[config.mk]
export PLATFORM = ihp-sg13g2
export DESIGN_NAME = alu_issuer_flat
export DESIGN_NICKNAME = d
export VERILOG_FILES = /design/src/rtl/alu_issuer_if.sv /design/src/rtl/alu_issuer.sv /design/src/flat_wrapper.sv
export SDC_FILE = /design/constraint.sdc
export NUM_CORES = 1
export LEC_CHECK = 0
export BUFFER_PORTS_ARGS = -buffer_cell sg13g2_buf_2
export CAP_MARGIN = 25
export CORE_MARGIN = 20
export CORE_UTILIZATION = 54
export CTS_CLUSTER_SIZE = 7
export DETAILED_ROUTE_END_ITERATION = 16
export MAX_ROUTING_LAYER = Metal4
export PLACE_DENSITY = 0.9
export SLEW_MARGIN = 20
export SYNTH_ARGS = -nofsm -noshare
export SYNTH_HDL_FRONTEND = slang
export SYNTH_SLANG_ARGS = --single-unit
[constraint.sdc]
create_clock -name clk -period 3.6 [get_ports clk]
set_input_delay 0.36 -clock clk [delete_from_list [all_inputs] [get_ports clk]]
set_output_delay 0.36 -clock clk [all_outputs]
set_load 0.1 [all_outputs]
[src/rtl/alu_issuer_if.sv]
// Command, ALU-issue and response signals of the accumulator issuer.
// The slave modport is the issuer. The master modport is its environment: command source, ALU and consumer.
interface alu_issuer_if #(
  parameter int N = 32
);
  logic         cmd_valid;
  logic         cmd_ready;
  logic [3:0]   cmd_opcode;
  logic [N-1:0] cmd_operand;
  logic [3:0]   alu_opcode;
  logic [N-1:0] alu_op_a;
  logic [N-1:0] alu_op_b;
  logic [N-1:0] alu_result;
  logic         rsp_valid;
  logic         rsp_ready;
  logic [N-1:0] rsp_data;
  logic         rsp_err;

  modport slave (
    input  cmd_valid, cmd_opcode, cmd_operand, alu_result, rsp_ready,
    output cmd_ready, alu_opcode, alu_op_a, alu_op_b, rsp_valid, rsp_data, rsp_err
  );

  modport master (
    output cmd_valid, cmd_opcode, cmd_operand, alu_result, rsp_ready,
    input  cmd_ready, alu_opcode, alu_op_a, alu_op_b, rsp_valid, rsp_data, rsp_err
  );
endinterface

[src/rtl/alu_issuer.sv]
// Accumulator-based issuer: feeds an external combinational ALU and returns the new accumulator.
// Optional macro ALU_ISSUER_DIVZERO_TRAP_EN rejects DIV/MOD by zero instead of issuing them.
module alu_issuer #(
  parameter int N = 32
) (
  input logic          clk,
  input logic          rst,
  alu_issuer_if.slave  bus
);
  typedef enum logic [1:0] {IDLE, EXEC, RESP} state_e;

  localparam logic [3:0] OP_DIV  = 4'd7;
  localparam logic [3:0] OP_MOD  = 4'd8;
  localparam logic [3:0] OP_LOAD = 4'd15;

  state_e       state_q;
  logic [N-1:0] acc_q;
  logic [3:0]   alu_opcode_q;
  logic [N-1:0] alu_op_a_q;
  logic [N-1:0] alu_op_b_q;
  logic         rsp_valid_q;
  logic [N-1:0] rsp_data_q;
  logic         rsp_err_q;

  logic div_zero;
  logic is_load;
  logic is_alu_op;

`ifdef ALU_ISSUER_DIVZERO_TRAP_EN
  assign div_zero = ((bus.cmd_opcode == OP_DIV) || (bus.cmd_opcode == OP_MOD)) &&
                    (bus.cmd_operand == '0);
`else
  assign div_zero = 1'b0;
`endif

  assign is_load   = (bus.cmd_opcode == OP_LOAD);
  assign is_alu_op = (bus.cmd_opcode <= OP_MOD) && !div_zero;

  // NOTE: state is written only with non-blocking assignments and cleared by the async reset;
  // blocking assignments here would create read-order races between the registers.
  always_ff @(posedge clk or posedge rst) begin
    if (rst) begin
      state_q      <= IDLE;
      acc_q        <= '0;
      alu_opcode_q <= '0;
      alu_op_a_q   <= '0;
      alu_op_b_q   <= '0;
      rsp_valid_q  <= 1'b0;
      rsp_data_q   <= '0;
      rsp_err_q    <= 1'b0;
    end else begin
      unique case (state_q)
        IDLE: begin
          if (bus.cmd_valid) begin
            if (is_alu_op) begin
              alu_opcode_q <= bus.cmd_opcode;
              alu_op_a_q   <= acc_q;
              alu_op_b_q   <= bus.cmd_operand;
              state_q      <= EXEC;
            end else if (is_load) begin
              acc_q       <= bus.cmd_operand;
              rsp_data_q  <= bus.cmd_operand;
              rsp_err_q   <= 1'b0;
              rsp_valid_q <= 1'b1;
              state_q     <= RESP;
            end else begin
              // Illegal opcode or trapped divide: ALU untouched, accumulator echoed back.
              rsp_data_q  <= acc_q;
              rsp_err_q   <= 1'b1;
              rsp_valid_q <= 1'b1;
              state_q     <= RESP;
            end
          end
        end
        EXEC: begin
          acc_q       <= bus.alu_result;
          rsp_data_q  <= bus.alu_result;
          rsp_err_q   <= 1'b0;
          rsp_valid_q <= 1'b1;
          state_q     <= RESP;
        end
        RESP: begin
          if (bus.rsp_ready) begin
            rsp_valid_q <= 1'b0;
            state_q     <= IDLE;
          end
        end
        default: state_q <= IDLE;
      endcase
    end
  end

  assign bus.cmd_ready  = (state_q == IDLE);
  assign bus.alu_opcode = alu_opcode_q;
  assign bus.alu_op_a   = alu_op_a_q;
  assign bus.alu_op_b   = alu_op_b_q;
  assign bus.rsp_valid  = rsp_valid_q;
  assign bus.rsp_data   = rsp_data_q;
  assign bus.rsp_err    = rsp_err_q;
endmodule

[src/flat_wrapper.sv]
// flat-port wrapper written by rule: the top's interface ports become plain ports
module alu_issuer_flat 
#(
  parameter int N = 32
)
  (clk, rst, bus_cmd_valid, bus_cmd_opcode, bus_cmd_operand, bus_alu_result, bus_rsp_ready, bus_cmd_ready, bus_alu_opcode, bus_alu_op_a, bus_alu_op_b, bus_rsp_valid, bus_rsp_data, bus_rsp_err);
  alu_issuer_if #(.N(N)) bus_i ();
  input logic clk;
  input logic rst;
  input wire logic [$bits(bus_i.cmd_valid)-1:0] bus_cmd_valid;
  input wire logic [$bits(bus_i.cmd_opcode)-1:0] bus_cmd_opcode;
  input wire logic [$bits(bus_i.cmd_operand)-1:0] bus_cmd_operand;
  input wire logic [$bits(bus_i.alu_result)-1:0] bus_alu_result;
  input wire logic [$bits(bus_i.rsp_ready)-1:0] bus_rsp_ready;
  output wire logic [$bits(bus_i.cmd_ready)-1:0] bus_cmd_ready;
  output wire logic [$bits(bus_i.alu_opcode)-1:0] bus_alu_opcode;
  output wire logic [$bits(bus_i.alu_op_a)-1:0] bus_alu_op_a;
  output wire logic [$bits(bus_i.alu_op_b)-1:0] bus_alu_op_b;
  output wire logic [$bits(bus_i.rsp_valid)-1:0] bus_rsp_valid;
  output wire logic [$bits(bus_i.rsp_data)-1:0] bus_rsp_data;
  output wire logic [$bits(bus_i.rsp_err)-1:0] bus_rsp_err;
  assign bus_i.cmd_valid = bus_cmd_valid;
  assign bus_i.cmd_opcode = bus_cmd_opcode;
  assign bus_i.cmd_operand = bus_cmd_operand;
  assign bus_i.alu_result = bus_alu_result;
  assign bus_i.rsp_ready = bus_rsp_ready;
  assign bus_cmd_ready = bus_i.cmd_ready;
  assign bus_alu_opcode = bus_i.alu_opcode;
  assign bus_alu_op_a = bus_i.alu_op_a;
  assign bus_alu_op_b = bus_i.alu_op_b;
  assign bus_rsp_valid = bus_i.rsp_valid;
  assign bus_rsp_data = bus_i.rsp_data;
  assign bus_rsp_err = bus_i.rsp_err;
  alu_issuer #(.N(N)) u_core (.clk(clk), .rst(rst), .bus(bus_i));
endmodule
==> flow_metrics.tcl, run 1 <==
set metrics [dict create \
    drive_gt1_share_pct 33.8 \
    die_y_um 162 \
    placed_area_um2 9600 \
    clkTransAtPathRegs_ps 40 \
    ctsResizeCount 0 \
    fin_crit_sh_pct 55.0 \
    ys_ff_latch 104 \
    fin_nets 637 \
    cp_data_required_time_ps 3820 \
    dr_total_vias 3584 \
    num_io_pins 175 \
    clock_latency_ps 340 \
    violations "fanout limit" \
    irDropWorstVdd_mv 13.0 \
    timing.rr.start "u_core.state_q[0]$_DFFE_PP0P_" \
    post_cts.repair.setup_buffers 0 \
    grt_pass1_vias 3776 \
    drtAntennaViolNets 0 \
    cts_made_buffers 17 \
    synth_cell_type_count 23 \
    relSlewSlack_pct 89.3 \
    hp-class "in2reg" \
    drv_fanout 1 \
    grt-ovfl-total 0 \
    start_util_pct 56.2 \
    worstMarginPinSlew_ps 268 \
    dr.first_iter.drc_count 220 \
    drv_cap 0 \
    drc_errors 0 \
    die_w_um 162 \
    final_util_pct 70.5 \
    pre_cts_ws_ps 1530 \
    avgSynthCellArea_um2 22.8 \
    fin_crit_ps 1980 \
    cts-root-buf "buf_4" \
    firstDrtPassIters 4 \
    num_antenna_cells 0 \
    cts_tree "built" \
    worst_slack_ps 1620 \
    setup_viol 0 \
    cp_max_fo 8 \
    syn_nets 423 \
    regToRegSetupSlack_ps 1620 \
    nWellTaps 0 \
    synth_area_leaders "dfrbpq_1 (64%), mux2_1 (15%), a22oi_1 (4.5%)" \
    rsz0062_at_grt "no" \
    crit_path_end_kind "register" \
    rows 31 \
    area_growth_pct 25.5 \
    hold_buffers 0 \
    hpwl_mm 15.7 \
    yosysSeqAreaShare_pct 63.7 \
    worstPathArrival_ps 2200 \
    cellPowerDensity_nw_per_um2 604 \
    antenna_found_initial 0 \
    worstReg2RegEnd "u_core.bus.alu_op_a[1]$_DFFE_PP0P_" \
    portBuffers 174 \
    grt_pass1_wl_mm 28.4 \
    clock_skew_ps 10.3 \
    status "finished with violations" \
    netlist_area_um2 8000 \
    timing.fmax_mhz 505 \
    worstSetupPathType "reg2reg" \
    syn-instance-count 351 \
    htreeDepth 4 \
    clkSinkCount 104 \
    hold_viol 0 \
    power_mw 6.06 \
    via_per_inst 6.28 \
    whs_path_depth 2 \
    synth_top_area_share_pct 63.7 \
    wl_mm 19.3 \
    dieArea_um2 26100 \
    grt_use_total_pct 13.7 \
    p_leak_nw 339 \
    cts_buffer_depth 2 \
    coreArea_um2 14200 \
    synth_warnings 1 \
    yosysTopAreaCell "dfrbpq_1" \
    grt_start_max_net_pins 17 \
    startpoint_type "register" \
    finalMaxSlewViolations 0 \
    reg2reg_depth 8 \
    postLayoutCellArea_um2 10000 \
    gp_congestion 0.728 \
    worstHoldStart "bus_cmd_operand[20]" \
    final.setup.tns_ps 0 \
    hold_end "u_core.bus.alu_op_b[20]$_DFFE_PP0P_" \
    route.detailed.wl_per_inst_um 33.7 \
]
## critical path: stages, from the launching register on
cell and delay, ps:
dfrbpq_1 260, nor2_2 130, nand2_1 80, a21o_1 200, buf_1 220, buf_1 260
buf_1 240, buf_1 250, mux2_1 210
## worst max-delay path by stage
stage                                                      to  slack [ps]                          start
final                      u_core.bus.alu_op_a[1]$_DFFE_PP0P_        1620  u_core.state_q[0]$_DFFE_PP0P_
after floorplan            u_core.bus.alu_op_a[0]$_DFFE_PP0P_        1240                            rst
after detailed placement   u_core.bus.alu_op_a[3]$_DFFE_PP0P_        1530              bus_cmd_opcode[1]
after global placement    u_core.bus.alu_op_a[20]$_DFFE_PP0P_        1640              bus_cmd_opcode[1]
after global routing       u_core.bus.alu_op_a[1]$_DFFE_PP0P_        1460  u_core.state_q[0]$_DFFE_PP0P_
after CTS                  u_core.bus.alu_op_a[1]$_DFFE_PP0P_        1610  u_core.state_q[0]$_DFFE_PP0P_
## cell families after synthesis
| group | synth area share [%] |
|---|---|
| AND/OR/NAND/NOR | 7.81 |
| multiplexers | 15.2 |
| flip-flops | 63.7 |
| buffers and inverters | 5.45 |
| AO/OA/AOI/OAI | 7.81 |
## area by class of cell
type	instances	area, µm²
multi-input combinational	198	2470
clock buffer	17	392
clock inverter	8	43.5
fill	631	4190
timing repair buffer	217	1890
inverter	27	149
sequential	104	5090
## synthesized netlist by cell type
master / count
dfrbpq_1: 104
mux2_1: 67
a22oi_1: 33
nand3_1: 31
inv_1: 26
o21ai_1: 24
nand2b_1: 23
buf_1: 11
buf_8: 7
nand2_1: 5
a21oi_1: 4
buf_2: 3
nor2_1: 3
a21o_1: 1
and2_1: 1
and4_1: 1
buf_4: 1
inv_2: 1
nor2_2: 1
nor3_1: 1
nor4_1: 1
or2_1: 1
or3_1: 1
## where the power goes
| group | internal [mW] | switching [mW] |
|---|---|---|
| logic | 0.626 | 2.31 |
| registers | 2.27 | 0.239 |
| clock network | 0.342 | 0.276 |
| total | 3.24 | 2.82 |
## flip-flops by register name (all words and copies together) (netlist names)
register               cells
u_core.bus.alu_opcode      4
u_core.state_q             2
u_core.bus.rsp_valid       1
u_core.bus.rsp_err         1
u_core.bus.alu_op_a       32
u_core.bus.rsp_data       32
u_core.bus.alu_op_b       32
## layer usage
layer | vias to the layer above | wire, µm | track usage (%) | share of wire, %
Metal1 | 1751 | - | - | -
Metal2 | 1712 | 10400 | 26.3 | 54
Metal3 | 121 | 7850 | 14.3 | 41
Metal4 | 0 | 966 | 0.419 | 5.0
Metal5 | - | 0 | - | 0
## cell usage in the layout (no fill, tap or decap)
cell | Yosys | final
and4_1 | 1 | 1
and2_1 | 1 | 1
buf_4 | 1 | 1
buf_8 | 7 | 16
nor2_1 | 3 | 3
a21oi_1 | 4 | 4
o21ai_1 | 24 | 24
or2_1 | 1 | 1
nand3_1 | 31 | 31
buf_1 | 11 | 43
a21o_1 | 1 | 1
nor4_1 | 1 | 1
inv_1 | 26 | 34
nor3_1 | 1 | 1
dfrbpq_1 | 104 | 104
nor2_2 | 1 | 1
nand2b_1 | 23 | 23
nand2_1 | 5 | 5
buf_2 | 3 | 174
or3_1 | 1 | 1
inv_2 | 1 | 1
a22oi_1 | 33 | 33
mux2_1 | 67 | 67
## through the flow
| stage | hold WS [ps] | std cells |
|---|---|---|
| 5_1_grt | 186 | 571 |
| 4_1_cts | 205 | 571 |
| 3_5_place_dp | 289 | 546 |
| 3_3_place_gp | 277 | 546 |
| 2_1_floorplan | 415 | 351 |
| 6_report | 216 | 571 |
No activity file was read; power rests on OpenSTA's default activity.
==> run 2, diff against run 1 <==
CORE_UTILIZATION = 45   (was 54)
PLACE_DENSITY = 0.8   (was 0.9)
clock period = 1.7 ns   (was 3.6 ns; I/O delays follow)
==> flow_metrics.tcl, run 2 (synthesis results as in run 1) <==
set metrics [dict create \
    final.setup.tns_ps 0 \
    route.detailed.wl_per_inst_um 33.6 \
    fin_crit_sh_pct 81.2 \
    worstHoldStart "bus_cmd_operand[13]" \
    cts_buffer_depth 2 \
    dpl.cell_count 554 \
    via_per_inst 5.96 \
    cp_max_fo 8 \
    p_leak_nw 513 \
    worstReg2RegEnd "u_core.bus.alu_op_a[11]$_DFFE_PP0P_" \
    clkSinkCount 104 \
    grt_start_max_net_pins 17 \
    relSlewSlack_pct 81.9 \
    dieArea_um2 30000 \
    final_cells 579 \
    ctsResizeCount 0 \
    rsz0062_at_grt "no" \
    layout_commonest_cell "buf_2" \
    area_growth_pct 26.3 \
    grt_pass1_wl_mm 28.9 \
    setup_viol 0 \
    fin_crit_ps 1380 \
    whs_path_depth 2 \
    antenna_found_initial 0 \
    hold_viol 0 \
    start_util_pct 46.8 \
    num_antenna_cells 0 \
    timing.fmax_mhz 724 \
    drc_errors 0 \
    rows 34 \
    clock_latency_ps 340 \
    status "finished with violations" \
    hpwl_mm 16.1 \
    hp-class "in2reg" \
    worstMarginPinSlew_ps 454 \
    final_cell_mix "buf_2 (177), dfrbpq_1 (104), mux2_1 (67)" \
    startpoint_type "register" \
    worstSetupPathType "reg2reg" \
    nWellTaps 0 \
    post_cts.repair.setup_buffers 0 \
    irDropWorstVdd_mv 13.6 \
    hold_buffers 0 \
    htreeDepth 4 \
    coreArea_um2 17100 \
    grt-ovfl-total 0 \
    clkTransAtPathRegs_ps 40 \
    finalMaxSlewViolations 0 \
    portBuffers 174 \
    hold_end "u_core.bus.alu_op_b[13]$_DFFE_PP0P_" \
    drive_gt1_share_pct 34.0 \
    cp_data_required_time_ps 1910 \
    dr_total_vias 3451 \
    cts_tree "built" \
    cts_made_buffers 17 \
    power_mw 12.8 \
    cellPowerDensity_nw_per_um2 1270 \
    fin_nets 645 \
    gp_congestion 0.729 \
    reg2reg_depth 7 \
    timing.rr.start "u_core.state_q[0]$_DFFE_PP0P_" \
    worstPathArrival_ps 1600 \
    violations "fanout limit" \
    grt_use_total_pct 12.1 \
    cts-root-buf "buf_4" \
    grt_pass1_vias 3767 \
    die_y_um 173 \
    wl_mm 19.5 \
    clock_skew_ps 3.38 \
    drv_cap 0 \
    dr.first_iter.drc_count 169 \
    regToRegSetupSlack_ps 320 \
    drtAntennaViolNets 0 \
    crit_path_end_kind "register" \
    firstDrtPassIters 4 \
    drv_fanout 1 \
    num_io_pins 175 \
    die_w_um 173 \
]
## run 2: worst max-delay path by stage
stage	startpoint	endpoint	slack, ps
floorplan	rst	u_core.bus.alu_op_a[0]$_DFFE_PP0P_	410
global placement	bus_cmd_opcode[0]	u_core.bus.rsp_data[6]$_DFFE_PP0P_	290
detailed placement	bus_cmd_opcode[0]	u_core.bus.rsp_data[4]$_DFFE_PP0P_	250
CTS	u_core.state_q[0]$_DFFE_PP0P_	u_core.bus.alu_op_a[11]$_DFFE_PP0P_	310
global route	u_core.state_q[0]$_DFFE_PP0P_	u_core.bus.rsp_data[4]$_DFFE_PP0P_	210
finish	u_core.state_q[0]$_DFFE_PP0P_	u_core.bus.alu_op_a[11]$_DFFE_PP0P_	320
## run 2: metrics by stage
stage | utilization (%) | hold slack, ps | setup slack [ps] | instance area [µm²]
after floorplan | - | 284 | 412 | 8000
after global placement | 56.5 | 279 | 294 | 9660
after detailed placement | 56.6 | 282 | 252 | 9670
after CTS | 59.1 | 19.6 | 307 | 10100
after global routing | 59.1 | 8.12 | 214 | 10100
final | 59.1 | 31.0 | 320 | 10100
## run 2: layout make-up
cell class,count,area (µm²)
Fill cell,867,6990
Sequential cell,104,5090
Clock inverter,8,43.5
Timing Repair Buffer,225,1950
Multi-Input combinational cell,198,2470
Inverter,27,151
Clock buffer,17,392
## run 2: where the power goes
part / switching (mW) / internal, mW
sequential: 0.504 / 4.81
combinational: 4.86 / 1.33
clock: 0.578 / 0.724
## run 2: layer usage
metal	global-route usage [%]	share of wire, %	vias to the layer above	wire length (µm)
Metal5	-	0	-	0
Metal4	0.329	3.0	0	580
Metal3	12.5	41	79	7990
Metal2	23.3	56	1595	10900
Metal1	-	-	1777	-
## run 2: critical path, stage by stage (launching register included)
cell and delay [ps]:
dfrbpq_1 230, nor2_2 170, nand2_1 100, a21o_1 130
buf_2 130, buf_2 120, buf_1 200, mux2_1 190
==> run 3, diff against run 2 <==
clock period = 1.2 ns   (was 1.7 ns; I/O delays follow)
==> flow_metrics.tcl, run 3 (synthesis results as in run 1) <==
set metrics [dict create \
    dr.first_iter.drc_count 164 \
    drive_gt1_share_pct 33.9 \
    clkTransAtPathRegs_ps 40 \
    slowest_delay_ps 350 \
    regToRegSetupSlack_ps 110 \
    wl_metal3_mm 8.22 \
    drc_errors 0 \
    start_util_pct 46.8 \
    grt_pass1_vias 4104 \
    power_frac_comb_pct 49.0 \
    relSlewSlack_pct 90.7 \
    worstReg2RegEnd "u_core.bus.alu_op_a[20]$_DFFE_PP0P_" \
    coreArea_um2 17100 \
    grt_use_total_pct 13.0 \
    setup_viol 0 \
    finalMaxSlewViolations 0 \
    cts-root-buf "buf_4" \
    rows 34 \
    reg2reg_depth 6 \
    whs_path_depth 4 \
    wl_metal2_mm 11.5 \
    firstDrtPassIters 5 \
    intPower_mw 9.89 \
    hp-class "in2reg" \
    die_y_um 173 \
    htreeDepth 4 \
    cts_tree "built" \
    crit_family "buffers and inverters" \
    hpwl_mm 15.6 \
    status "finished with violations" \
    worstPathArrival_ps 1360 \
    cp_cell_sequence "dlygate4sd3_1 -> buf_2 -> and4_1 -> nand3_1 -> buf_4 -> buf_2 -> o21ai_1 -> a22oi_1" \
    nWellTaps 0 \
    fin_nets 698 \
    final_cells 632 \
    p_leak_nw 479 \
    grt_start_max_net_pins 17 \
    clkSinkCount 104 \
    cts_buffer_depth 2 \
    drv_fanout 1 \
    hold_viol 0 \
    clockPowerShare_pct 10.1 \
    grt-ovfl-total 0 \
    p_seq_share_pct 40.9 \
    layout_commonest_cell "buf_2" \
    dpl.cell_count 559 \
    num_antenna_cells 0 \
    hold_end "u_core.bus.rsp_data[11]$_DFFE_PP0P_" \
    area_growth_pct 37.7 \
    cts_made_buffers 17 \
    worst_path_max_delay_cell "dlygate4sd3_1" \
    wl_mm 20.8 \
    via_per_inst 6.11 \
    worstHoldStart "bus_alu_result[11]" \
    route.detailed.wl_per_inst_um 32.9 \
    drv_cap 0 \
    fillers 783 \
    grt_pass1_wl_mm 31.1 \
    timing.fmax_mhz 868 \
    worstSetupPathType "in2reg" \
    gp_congestion 0.712 \
    irDropWorstVdd_mv 13.7 \
    cpMostUsedCell "buf_2" \
    drtAntennaViolNets 0 \
    fin_crit_sh_pct 96.0 \
    critPathBufInv 4 \
    dr_total_vias 3862 \
    clock_skew_ps 7.40 \
    fin_crit_ps 1150 \
    antenna_found_initial 0 \
    final_cell_mix "buf_2 (183), dfrbpq_1 (104), mux2_1 (67)" \
    clock_latency_ps 340 \
    portBuffers 174 \
    wl_metal4_mm 1.08 \
    cellPowerDensity_nw_per_um2 1670 \
    worstMarginPinSlew_ps 233 \
    final.setup.tns_ps 0 \
    crit_path_end_kind "register" \
    num_io_pins 175 \
    startpoint_type "input port" \
    cp_max_fo 7 \
    p_switching_mw 8.47 \
    p_sw_share_pct 46.1 \
    rsz0062_at_grt "no" \
    violations "fanout limit" \
    dieArea_um2 30000 \
    die_w_um 173 \
    cp_data_required_time_ps 1410 \
    crit_start "bus_cmd_opcode[3]" \
    timing.rr.start "u_core.state_q[0]$_DFFE_PP0P_" \
]
-- run 3: worst min-delay path: stages --
cell and delay [ps]:
buf_2 60, nand2b_1 80, o21ai_1 50, a22oi_1 50
-- run 3: final cells by class --
cell class	instances	area [µm²]	area share, %
Inverter	27	156	1.42
Sequential cell	104	5090	46.3
Clock buffer	17	392	3.56
Clock inverter	8	43.5	0.395
Multi-Input combinational cell	198	2470	22.4
Timing Repair Buffer	278	2860	26.0
-- run 3: worst max-delay path by stage --
stage / to / cells past startpoint
floorplan: u_core.bus.rsp_data[22]$_DFFE_PP0P_ / 5
global placement: u_core.bus.rsp_data[4]$_DFFE_PP0P_ / 7
detailed placement: u_core.bus.alu_op_a[20]$_DFFE_PP0P_ / 6
CTS: bus_cmd_ready / 4
global route: bus_cmd_ready / 4
finish: u_core.bus.rsp_data[0]$_DFFE_PP0P_ / 8
-- run 3: routing by layer --
layer   vias up  share of wire [%]  GRT usage (%)
Metal1     1885                  -              -
Metal2     1838                 55           24.9
Metal3      139                 40           13.1
Metal4        0                5.2           1.02
Metal5        -                  0              -
-- run 3: stage by stage --
stage | hold slack, ps | area [µm²] | utilization (%) | setup slack [ps] | total power, mW
final | 47.9 | 11000 | 64.5 | 47.8 | 18.4
after floorplan | 234 | 8000 | - | 116 | 14.4
after CTS | 3.97 | 11000 | 64.2 | 46.8 | 18.4
after detailed placement | 280 | 9770 | 57.2 | 85.2 | 16.4
after global routing | 17.2 | 11000 | 64.5 | 0.561 | 19.0
after global placement | 280 | 9770 | 57.2 | 109 | 16.3
-- run 3: power groups by stage --
stage / Combinational [mW] / Sequential (mW) / Clock [mW]
after floorplan: 1.60 / 12.8 / 0
after detailed placement: 8.85 / 7.53 / 0
after global routing: 9.32 / 7.64 / 2.01
after CTS: 9.00 / 7.49 / 1.89
final: 9.00 / 7.51 / 1.85
after global placement: 8.77 / 7.50 / 0
-- run 3: what timing repair did --
| action | CTS | global route |
|---|---|---|
| endpoints found under the setup margin | 1 | 5 |
| hold buffers | 46 | 2 |
| hold endpoints to repair | 46 | 2 |
| setup buffers | 0 | 0 |
| resized for setup | 3 | 4 |
| pin swaps | 0 | 0 |
